--- config.mk ---
export PLATFORM = asap7
export DESIGN_NAME = coreaxi4dma_dscrptr_req_queue
export DESIGN_NICKNAME = d
export VERILOG_FILES = /design/src/rtl/coreaxi4dma_dscrptr_req_queue.sv
export SDC_FILE = /design/constraint.sdc
export NUM_CORES = 1
export LEC_CHECK = 0
export BUFFER_PORTS_ARGS = -buffer_cell BUFx2_ASAP7_75t_R
export CAP_MARGIN = 20
export CORE_MARGIN = 1
export CORE_UTILIZATION = 55
export CORNER = TC
export DETAILED_ROUTE_END_ITERATION = 8
export PLACE_DENSITY = 0.9
export RECOVER_POWER = 50
export SYNTH_ARGS = -nofsm -noshare
export SYNTH_HDL_FRONTEND = slang
export SYNTH_SLANG_ARGS = --single-unit
--- constraint.sdc ---
# times in ps, capacitances in fF
create_clock -name clock -period 740 [get_ports clock]
set_clock_uncertainty 5 [all_clocks]
set_input_delay 74 -clock clock [delete_from_list [all_inputs] [get_ports clock]]
set_output_delay 74 -clock clock [all_outputs]
set_load 1 [all_outputs]
--- src/rtl/coreaxi4dma_dscrptr_req_queue.sv ---
// coreaxi4dma_dscrptr_req_queue: buffers descriptor-start events in a small FIFO and
// presents the head as a held request to one fixed-priority arbiter input.
`default_nettype none

module coreaxi4dma_dscrptr_req_queue #(
  parameter int NUM_INT_BDS_WIDTH = 2,
  parameter int FIFO_DEPTH_LOG2   = 2
) (
  input  logic                         clock,
  input  logic                         resetn,
  input  logic                         startValid,
  input  logic [NUM_INT_BDS_WIDTH-1:0] startDscrptrNum,
  input  logic                         startStr,
  input  logic                         grant,
  input  logic                         opDone,
  output logic                         req,
  output logic [NUM_INT_BDS_WIDTH-1:0] reqDscrptrNum,
  output logic                         reqStr,
  output logic                         busy,
  output logic [NUM_INT_BDS_WIDTH-1:0] actDscrptrNum,
  output logic                         actStr,
  output logic [FIFO_DEPTH_LOG2:0]     level,
  output logic                         empty,
  output logic                         full,
  output logic                         overflowErr
);

  localparam int DEPTH = 2 ** FIFO_DEPTH_LOG2;
  localparam int EW    = NUM_INT_BDS_WIDTH + 1;
  localparam int LW    = FIFO_DEPTH_LOG2 + 1;
  localparam logic [LW-1:0] LEVEL_FULL = LW'(DEPTH);

  localparam logic [1:0] S_IDLE   = 2'd0;
  localparam logic [1:0] S_REQ    = 2'd1;
  localparam logic [1:0] S_ACTIVE = 2'd2;

  logic [EW-1:0]                mem [DEPTH];
  logic [1:0]                   state_q, state_d;
  logic [FIFO_DEPTH_LOG2-1:0]   rd_ptr_q, rd_ptr_d;
  logic [FIFO_DEPTH_LOG2-1:0]   wr_ptr_q, wr_ptr_d;
  logic [LW-1:0]                level_q, level_d;
  logic                         empty_q, full_q;
  logic                         req_q, req_d;
  logic                         busy_q, busy_d;
  logic [NUM_INT_BDS_WIDTH-1:0] act_num_q, act_num_d;
  logic                         act_str_q, act_str_d;
  logic                         ovf_q, ovf_d;
  logic                         push, pop;
  logic [EW-1:0]                head;

  assign head = mem[rd_ptr_q];
  assign pop  = (state_q == S_REQ) && grant;
  // A full FIFO still accepts a push when the head leaves on the same edge.
  assign push = startValid && (!full_q || pop);

  always_comb begin
    rd_ptr_d  = rd_ptr_q;
    wr_ptr_d  = wr_ptr_q;
    level_d   = level_q;
    state_d   = state_q;
    act_num_d = act_num_q;
    act_str_d = act_str_q;
    ovf_d     = startValid && !push;

    if (push) wr_ptr_d = wr_ptr_q + FIFO_DEPTH_LOG2'(1);
    if (pop)  rd_ptr_d = rd_ptr_q + FIFO_DEPTH_LOG2'(1);

    unique case ({push, pop})
      2'b10:   level_d = level_q + LW'(1);
      2'b01:   level_d = level_q - LW'(1);
      default: level_d = level_q;
    endcase

    unique case (state_q)
      S_IDLE: begin
        if (!empty_q) state_d = S_REQ;
      end
      S_REQ: begin
        if (grant) begin
          state_d   = S_ACTIVE;
          act_num_d = head[NUM_INT_BDS_WIDTH-1:0];
          act_str_d = head[EW-1];
        end
      end
      S_ACTIVE: begin
        if (opDone) state_d = (level_d != '0) ? S_REQ : S_IDLE;
      end
      default: state_d = S_IDLE;
    endcase

    req_d  = (state_d == S_REQ);
    busy_d = (state_d == S_ACTIVE);
  end

  always_ff @(posedge clock) begin
    if (push) mem[wr_ptr_q] <= {startStr, startDscrptrNum};
  end

  always_ff @(posedge clock or negedge resetn) begin
    if (!resetn) begin
      state_q   <= S_IDLE;
      rd_ptr_q  <= '0;
      wr_ptr_q  <= '0;
      level_q   <= '0;
      empty_q   <= 1'b1;
      full_q    <= 1'b0;
      req_q     <= 1'b0;
      busy_q    <= 1'b0;
      act_num_q <= '0;
      act_str_q <= 1'b0;
      ovf_q     <= 1'b0;
    end else begin
      state_q   <= state_d;
      rd_ptr_q  <= rd_ptr_d;
      wr_ptr_q  <= wr_ptr_d;
      level_q   <= level_d;
      empty_q   <= (level_d == '0);
      full_q    <= (level_d == LEVEL_FULL);
      req_q     <= req_d;
      busy_q    <= busy_d;
      act_num_q <= act_num_d;
      act_str_q <= act_str_d;
      ovf_q     <= ovf_d;
    end
  end

  // Storage is not reset, so the head is masked while nothing is queued.
  assign reqDscrptrNum = empty_q ? '0 : head[NUM_INT_BDS_WIDTH-1:0];
  assign reqStr        = empty_q ? 1'b0 : head[EW-1];
  assign req           = req_q;
  assign busy          = busy_q;
  assign actDscrptrNum = act_num_q;
  assign actStr        = act_str_q;
  assign level         = level_q;
  assign empty         = empty_q;
  assign full          = full_q;
  assign overflowErr   = ovf_q;

endmodule

`default_nettype wire

==> results of run 1 <==
## flip-flops by register name, summed over array words and instances (netlist names)
signal         flops
overflowErr        1
actStr             1
req                1
wr_ptr_q           2
busy               1
level              3
rd_ptr_q           2
actDscrptrNum      2
empty              1
full               1
mem               12
## final cells by class
cell class	count	area, sq um
Sequential cell	27	9.19
Tap cell	44	1.28
Timing Repair Buffer	21	1.53
Multi-Input combinational cell	93	9.56
Tie cell	15	0.656
Clock buffer	4	0.292
Fill cell	191	12.3
Inverter	25	1.09
## power groups by stage
stage | combinational [uW] | clock, uW | sequential (uW)
final | 130 | 17.7 | 98.9
after global routing | 136 | 19.2 | 101
after CTS | 131 | 18.0 | 100
after detailed placement | 130 | 0 | 102
after global placement | 128 | 0 | 101
after floorplan | 115 | 0 | 94.6
## per-stage QoR
step | total power [uW] | utilization | area, sq um | hold WS [ps] | cells
final | 246 | 0.657 | 23.6 | 15.9 | 229
after global routing | 256 | 0.657 | 23.6 | 14.0 | 229
after detailed placement | 232 | 0.651 | 23.4 | 61.4 | 225
after floorplan | 209 | - | 21.0 | 42.3 | 163
after global placement | 229 | 0.651 | 23.4 | 60.8 | 225
after CTS | 249 | 0.659 | 23.7 | 15.5 | 229
## worst max-delay path, delay by kind of cell (launching register included)
kind / cells / cell delay [ps]
simple gates: 4 / 136
flops: 1 / 84
fa+ha+maj: 1 / 69
compound gates: 2 / 68
buf+inv: 1 / 17
## worst paths after layout
check                           slack, ps         to  depth (start not counted)
worst max-delay path                  357        req                          8
worst min-delay path                   16       full                          1
worst max register to register        357        req                          8
worst min register to register         59  mem[3][2]                          2
max in group asynchronous             672      empty                          1
min in group clock                     33       busy                          3
## kinds of logic after synthesis
kind of cell / count (synthesis) / share of synthesized area
simple gates: 50 / 0.234
compound gates: 38 / 0.194
buf+inv: 28 / 0.0766
flops: 27 / 0.451
xor+xnor: 4 / 0.0315
fa+ha+maj: 1 / 0.0100
other cells: 1 / 0.00215
## routing by layer
metal / global-route usage / share of wire
M2: 0.146 / 0.40
M3: 0.130 / 0.51
M4: 0.0157 / 0.065
M5: 0.0185 / 0.022
M6: 0 / 0
M7: 0 / 0
## cells in the final DEF (no fill, tap or decap), drive strengths merged
cell type / netlist / final
INV: 25 / 25
AO21: 11 / 11
DFFASRHQN: 15 / 15
OR4: 5 / 5
AND2: 10 / 10
OAI21: 1 / 1
NOR3: 3 / 3
AND3: 2 / 2
AOI21: 1 / 1
FA: 1 / 1
DFFHQN: 12 / 12
BUF: 3 / 25
NAND2: 20 / 20
OR3: 3 / 3
AND4: 1 / 1
OA211: 4 / 4
XNOR2: 4 / 4
NOR2: 6 / 6
OA21: 19 / 19
AO32: 1 / 1
TIEHI: 1 / 15
OA221: 1 / 1
==> flow_summary.json, run 1 <==
{
  "status": "complete, no violations",
  "dr_wl_m3_um": 165,
  "gp_congestion": 0.512,
  "die_h_um": 8.08,
  "dr_wl_m4_um": 21,
  "hold_viol": 0,
  "clock-sinks": 27,
  "hpwlAfterDp_um": 257,
  "num_rows": 22,
  "wl_per_cell_um": 1.41,
  "cts.hold.buffers_added": 0,
  "insertion_delay_ps": 51,
  "grt_pass1_vias": 1255,
  "wl_m2_um": 128,
  "power.share.clock": 0.072,
  "async_flop_share": 0.556,
  "rsz0062_at_grt": "false",
  "p_leak_uw": 0.0154,
  "worst_slack_ps": 357,
  "cts_tree": "built",
  "die_w_um": 8.08,
  "cts_setup_buffers": 0,
  "switchingPower_uw": 92.0,
  "cpMaxStageDelayCell": "DFFASRHQNx1",
  "cts_resized": 0,
  "grt_overflow": 0,
  "crit_path_start_kind": "register",
  "htreeDepth": 1,
  "critPathKind": "reg -> reg",
  "via_per_inst": 5.70,
  "first_pass_iters": 2,
  "synth_top_cell_area_share": 0.279,
  "io_pins": 22,
  "final_max_slew_viol_count": 0,
  "max_freq_mhz": 2610,
  "synth-seq-area-share": 0.451,
  "relSlewSlack": 0.653,
  "synth_warnings": 1,
  "numCtsBuffers": 3,
  "synth_area_per_cell_sq_um": 0.137,
  "cts.path.max_buffers": 2,
  "ys_top_cells_by_count": "INVx1 (24), NAND2x1 (20), OA21x2 (19), DFFASRHQNx1 (15), DFFHQNx1 (12)",
  "dieArea_sq_um": 65.3,
  "nNetsFinal": 195,
  "syn_inst": 149,
  "critPathLaunch": "busy",
  "synth_area_leaders": "DFFASRHQNx1 (28%), DFFHQNx1 (17%), OA21x2 (9.5%)",
  "drtIter0Drc": 12,
  "post-route-drc-count": 0,
  "vias": 1306,
  "drv_cap": 0,
  "drive_above_1_share": 0.341,
  "drt.antenna.violating_nets": 0,
  "finalSetupTns_ps": 0,
  "root_buffer": "BUFx2",
  "core_area_sq_um": 35.9,
  "critPathMaxStageDelay_ps": 84,
  "ys_seq_elements": 27,
  "p_per_area_nw_per_um2": 10400,
  "worst_pin_slew_ps": 111,
  "grt_start_max_net_pins": 16,
  "syn_to_final_growth_pct": 16.0,
  "fin_crit_sh": 0.518,
  "ys_types": 26,
  "period_needed_ps": 383,
  "switching_share": 0.374,
  "io_buffers": 21,
  "ys.flop_type": "DFFASRHQNx1",
  "p_int_uw": 154,
  "diodes": 0,
  "grt_first_pass_wirelength_um": 554,
  "synth.most_common_cell": "INVx1",
  "p_seq_frac": 0.402,
  "cp_max_fo": 10,
  "yosys.area.top_type": "DFFASRHQNx1",
  "syn_area_sq_um": 20.4,
  "endpoint_kind": "register",
  "clk_pin_slew_ps": 44,
  "crit_chain": "AND2x6, AND2x2, FAx1, INVx1, OR3x1, OA221x2, OR4x1, AO32x1",
  "combPwrFrac": 0.526,
  "worst_ep_required_time_ps": 783,
  "irDropWorstVdd_v": 0.00304,
  "grt_usage": 0.0638,
  "setup_viol": 0,
  "reg2reg_from": "busy",
  "arrival_ps": 426,
  "place_ws_ps": 352,
  "hold_path.class": "in -> async",
  "wl_um": 323,
  "start_util": 0.567
}
Note: power is estimated with default switching activity, not from simulation.
==> run 2: changes to the inputs <==
--- a/config.mk
+++ b/config.mk
@@ -5,6 +5,7 @@
 export SDC_FILE = /design/constraint.sdc
 export NUM_CORES = 1
 export LEC_CHECK = 0
+export ABC_AREA = 1
 export BUFFER_PORTS_ARGS = -buffer_cell BUFx2_ASAP7_75t_R
 export CAP_MARGIN = 20
 export CORE_MARGIN = 1
==> constraint.sdc (replaced) <==
# times in ps, capacitances in fF
create_clock -name clock -period 390 [get_ports clock]
set_clock_uncertainty 5 [all_clocks]
set_input_delay 39 -clock clock [delete_from_list [all_inputs] [get_ports clock]]
set_output_delay 39 -clock clock [all_outputs]
set_load 1 [all_outputs]
==> run 2 against run 1 <==
Effect of this change: power rose by 84%; via count down 3.0%; setup slack lost 290 ps; cell count fell by 4.4%; synthesized cell count fell by 11%; clock-buffer cell count unchanged; combinational power up 88%; clock power increased by 86%; design area unchanged; register-to-register slack got worse by 290 ps; core utilization rose by 4.4 points; highest routed layer unchanged.
==> flow_summary.json, run 2 <==
{
  "status": "complete, no violations",
  "drt.antenna.violating_nets": 0,
  "hpwlAfterDp_um": 254,
  "finalPower_uw": 452,
  "min-delay-start": "startDscrptrNum[1]",
  "p_per_area_nw_per_um2": 19200,
  "root_buffer": "BUFx2",
  "path_buf_inv": 1,
  "period_needed_ps": 325,
  "final_cell_mix": "BUFx2 (31), INVx1 (17), NAND2x1 (16), AO21x1 (16)",
  "yosys.area.top_type": "DFFASRHQNx1",
  "max_freq_mhz": 3080,
  "htreeDepth": 1,
  "dieArea_sq_um": 63.5,
  "syn_area_sq_um": 19.6,
  "insertion_delay_ps": 50,
  "drtIter0Drc": 20,
  "synth.most_common_cell": "INVx1",
  "endpoint_kind": "register",
  "critPathKind": "reg -> reg",
  "holdPathStages": 2,
  "ys_top_cells_by_count": "INVx1 (17), AO21x1 (16), NAND2x1 (16), DFFASRHQNx1 (15)",
  "nNetsFinal": 187,
  "diodes": 0,
  "final_max_slew_viol_count": 0,
  "cts.hold.buffers_added": 4,
  "die_h_um": 7.97,
  "fin_crit_sh": 0.833,
  "hold_viol": 0,
  "reg2reg_slack_ps": 65,
  "wl_per_cell_um": 1.40,
  "drive_above_1_share": 0.339,
  "setup_viol": 0,
  "irDropWorstVdd_v": 0.00512,
  "rsz0062_at_grt": "false",
  "drv_cap": 0,
  "crit_family": "simple AND/OR/NAND/NOR gates",
  "top_register": "mem",
  "synth_warnings": 1,
  "synth_area_leaders": "DFFASRHQNx1 (29%), DFFHQNx1 (18%), AO21x1 (7.1%)",
  "synth_area_per_cell_sq_um": 0.147,
  "cts_setup_buffers": 0,
  "ys_seq_elements": 27,
  "whs_endpoint": "mem[0][1]",
  "io_pins": 22,
  "grt_start_max_net_pins": 15,
  "layout_commonest_cell": "BUFx2",
  "vias": 1267,
  "via_per_inst": 5.79,
  "hold_path.class": "in -> reg",
  "gp_congestion": 0.522,
  "syn_inst": 133,
  "start_util": 0.582,
  "clock-sinks": 27,
  "crit_path_start_kind": "register",
  "async_flop_share": 0.556,
  "final_util": 0.701,
  "synth-seq-area-share": 0.469,
  "finalSetupTns_ps": 0,
  "relSlewSlack": 0.805,
  "arrival_ps": 359,
  "cts.path.max_buffers": 2,
  "crit_chain": "NAND3x2, BUFx2, AO21x1, NOR2x1, NAND2x1, OA21x2",
  "grt_first_pass_wirelength_um": 514,
  "reg2reg_from": "busy",
  "cpMaxStageDelayCell": "DFFASRHQNx1",
  "cp_max_fo": 12,
  "io_buffers": 21,
  "numCtsBuffers": 3,
  "r2r_cells": 6,
  "timing.rr.end": "mem[1][1]",
  "cts_tree": "built",
  "syn_to_final_growth_pct": 20.5,
  "worst_pin_slew_ps": 62.5,
  "die_w_um": 7.97,
  "clk_pin_slew_ps": 41,
  "ys_types": 27,
  "largest_reg_flops": 12,
  "grt_usage": 0.0650,
  "first_pass_iters": 2,
  "wl_um": 306,
  "synth_top_cell_area_share": 0.290,
  "num_rows": 21,
  "worst_ep_required_time_ps": 424,
  "ys.flop_type": "DFFASRHQNx1",
  "grt_overflow": 0,
  "core_area_sq_um": 33.7,
  "grt_pass1_vias": 1196,
  "critPathMaxStageDelay_ps": 90,
  "post-route-drc-count": 0,
  "p_leak_uw": 0.0150,
  "cts_resized": 0
}
-- run 2: worst max-delay path by stage --
stage                     start   endpoint  slack [ps]  depth (start not counted)
global placement           busy        req          78                          9
global route        rd_ptr_q[1]     reqStr          53                          6
CTS                 rd_ptr_q[1]     reqStr          66                          6
finish                     busy  mem[1][1]          65                          6
detailed placement         busy        req          72                          9
floorplan                  busy        req          77                          9
-- run 2: layout make-up --
type	count	area, sq um
tie cells	15	0.656
flip-flops and latches	27	9.19
inverters	20	0.991
fillers	156	10.1
multi-input cells	84	9.29
repair buffers	27	1.97
clock buffers	4	0.292
well taps	42	1.22
-- run 2: through the flow --
step           setup WS (ps)  hold slack [ps]  area, sq um  std cells
2_1_floorplan           77.2             7.33         20.2        147
3_3_place_gp            78.0             43.1         23.0        210
3_5_place_dp            72.1             43.5         23.0        210
4_1_cts                 66.3            0.219         23.5        218
5_1_grt                 53.3            0.681         23.6        219
6_report                65.3             4.63         23.6        219
-- run 2: report_power, final --
part           total (uW)  internal (uW)  switching, uW
Combinational         244            122            123
Sequential            175            142           32.5
Clock                32.9           10.5           22.4
-- run 2: logic make-up (layout without fill, tap and decap cells) --
logic type               count (synthesis)  in the layout  share of synthesized area
flip-flops                              27             27                      0.469
buffers and inverters                   21             51                     0.0551
other                                    1             15                    0.00223
AO/OA/AOI/OAI                           35             35                      0.182
XOR/XNOR                                 6              6                     0.0491
adder cells (fa/ha/maj)                  1              1                     0.0104
AND/OR/NAND/NOR                         42             42                      0.232
-- run 2: routing by layer --
| layer | part of all wire | routed length (um) | GRT usage |
|---|---|---|---|
| M7 | 0 | 0 | 0 |
| M6 | 0 | 0 | 0 |
| M5 | 0.039 | 12 | 0.0251 |
| M4 | 0.098 | 30 | 0.0212 |
| M3 | 0.52 | 160 | 0.137 |
| M2 | 0.34 | 103 | 0.135 |
==> run 3: changes to the inputs <==
--- a/config.mk
+++ b/config.mk
@@ -5,7 +5,7 @@
 export SDC_FILE = /design/constraint.sdc
 export NUM_CORES = 1
 export LEC_CHECK = 0
-export ABC_AREA = 1
+export ABC_AREA = 0
 export BUFFER_PORTS_ARGS = -buffer_cell BUFx2_ASAP7_75t_R
 export CAP_MARGIN = 20
 export CORE_MARGIN = 1
==> constraint.sdc (replaced) <==
# times in ps, capacitances in fF
create_clock -name clock -period 310 [get_ports clock]
set_clock_uncertainty 5 [all_clocks]
set_input_delay 31 -clock clock [delete_from_list [all_inputs] [get_ports clock]]
set_output_delay 31 -clock clock [all_outputs]
set_load 1 [all_outputs]
==> run 3 against run 2 <==
Effect of this change: the flow now finishes with violations (negative setup slack); clock-buffer cell count is the same; first-iteration DRC count down 10%; critical path depth up 3; cell count up 14%; sequential cell count is the same; design area up 8.8%; die area increased by 2.9%; critical path type unchanged; largest cell class unchanged.
==> flow_summary.json, run 3 (synthesized netlist as in run 1, its figures left out) <==
{
  "status": "finished with violations",
  "violations": "negative setup slack",
  "holdWs_ps": 1.53,
  "period_needed_ps": 328,
  "rsz0062_at_grt": "true",
  "hold_viol": 0,
  "final_cell_mix": "BUFx2 (30), INVx1 (23), NAND2x1 (20)",
  "postLayoutCellArea_sq_um": 25.7,
  "hpwlAfterDp_um": 281,
  "p_leak_uw": 0.0181,
  "worst_pin_slew_ps": 69.7,
  "grt_start_max_net_pins": 16,
  "final_max_slew_viol_count": 0,
  "cts.path.max_buffers": 2,
  "cp_max_fo": 3,
  "placed_area_sq_um": 24.5,
  "die_h_um": 8.08,
  "n_fill_cell": 183,
  "via_per_inst": 5.82,
  "grt_first_pass_wirelength_um": 579,
  "largest_reg_flops": 12,
  "syn_to_final_growth_pct": 26.2,
  "irDropWorstVdd_v": 0.00845,
  "start_util": 0.567,
  "timing.rr.end": "req",
  "dieArea_sq_um": 65.3,
  "drv_cap": 0,
  "arrival_ps": 378,
  "p_per_area_nw_per_um2": 25400,
  "clock-sinks": 27,
  "crit_path_start_kind": "register",
  "finalPower_uw": 653,
  "layout_commonest_cell": "BUFx2",
  "reg2reg_slack_ps": -18,
  "drt.antenna.violating_nets": 0,
  "finalSetupTns_ps": -27.5,
  "core_area_sq_um": 35.9,
  "crit_chain": "AND2x6, AND2x4, FAx1, BUFx3, INVx2, OR3x1, OA221x2, OR4x1, AO32x1",
  "p_int_uw": 416,
  "r2r_cells": 9,
  "cpMaxStageDelayCell": "DFFASRHQNx1",
  "gp_congestion": 0.538,
  "num_rows": 22,
  "hold_path.class": "in -> async",
  "switching_share": 0.363,
  "post-route-drc-count": 0,
  "grt_pass1_vias": 1353,
  "reg2reg_from": "busy",
  "wl_per_cell_um": 1.42,
  "critPathKind": "reg -> reg",
  "clk_pin_slew_ps": 47,
  "diodes": 0,
  "insertion_delay_ps": 52,
  "top_register": "mem",
  "setup_viol": 2,
  "p_seq_frac": 0.336,
  "root_buffer": "BUFx2",
  "io_pins": 22,
  "relSlewSlack": 0.782,
  "grt_overflow": 0,
  "combPwrFrac": 0.580,
  "endpoint_kind": "register",
  "drive_above_1_share": 0.417,
  "worst_slack_ps": -18.0,
  "fin_crit_sh": 1.06,
  "die_w_um": 8.08,
  "max_freq_mhz": 3050,
  "switchingPower_uw": 237,
  "cts_tree": "built",
  "drtIter0Drc": 18,
  "first_pass_iters": 4,
  "nNetsFinal": 216,
  "grt_usage": 0.0680,
  "worst_ep_required_time_ps": 360,
  "htreeDepth": 1,
  "vias": 1455,
  "io_buffers": 21,
  "critPathMaxStageDelay_ps": 72,
  "numCtsBuffers": 3,
  "wl_um": 356,
  "power.share.clock": 0.084
}
[run 3: cell count changes in the layout (fill, tap and decap cells not counted), moves of 3 or more]
cell and change:
OA211x2 +4, NOR2x1 -4, NAND2x1 +4, BUFx3 +14, XNOR2x2 +4, NAND3x1 -3
AO21x1 -5, XOR2x2 -6, OR4x1 +5, AND2x2 +5, INVx1 +6, OA21x2 +7
[run 3: worst max-delay path by stage]
stage	from	to	slack [ps]	depth (start not counted)
floorplan	busy	req	-41	8
global placement	busy	req	-7	9
detailed placement	busy	req	-13	9
CTS	busy	req	-14	9
global route	req	req	-22	9
finish	busy	req	-18	9
[run 3: power by group through the flow]
stage                     Combinational (uW)  Clock [uW]  Sequential, uW
after floorplan                          275           0             226
after global placement                   349           0             232
after detailed placement                 357           0             234
after CTS                                374        55.0             221
after global routing                     395        58.2             222
final                                    379        55.1             219
[run 3: per-layer routing]
| metal | wire length (um) | GRT usage |
|---|---|---|
| M2 | 131 | 0.143 |
| M3 | 182 | 0.145 |
| M4 | 32 | 0.0189 |
| M5 | 9 | 0.0231 |
| M6 | 0 | 0 |
| M7 | 0 | 0 |
[run 3: critical path, delay by kind of cell (launching register included)]
kind / cells / cell delay [ps]
flops: 1 / 72
compound gates: 2 / 67
buf+inv: 2 / 34
simple gates: 4 / 116
fa+ha+maj: 1 / 37
[run 3: layout make-up]
type	instances	area [sq um]	area share
Multi-Input combinational cell	93	9.62	0.375
Inverter	25	1.18	0.0460
Timing Repair Buffer	42	3.34	0.130
Clock buffer	4	0.423	0.0165
Tie cell	15	0.656	0.0255
Tap cell	44	1.28	0.0499
Sequential cell	27	9.19	0.358
[run 3: timing repair]
action,CTS,global route
hold buffers,6,0
pin swaps,2,3
setup endpoints to repair,5,6
setup buffers,1,2
resized for setup,1,0
hold endpoints to repair,28,0
[run 3: per-stage QoR]
step | std cells | setup WS (ps) | util
6_report | 250 | -18.0 | 0.715
5_1_grt | 250 | -22.0 | 0.715
4_1_cts | 248 | -14.0 | 0.710
3_5_place_dp | 237 | -12.7 | 0.682
3_3_place_gp | 237 | -7.21 | 0.682
2_1_floorplan | 163 | -40.6 | -
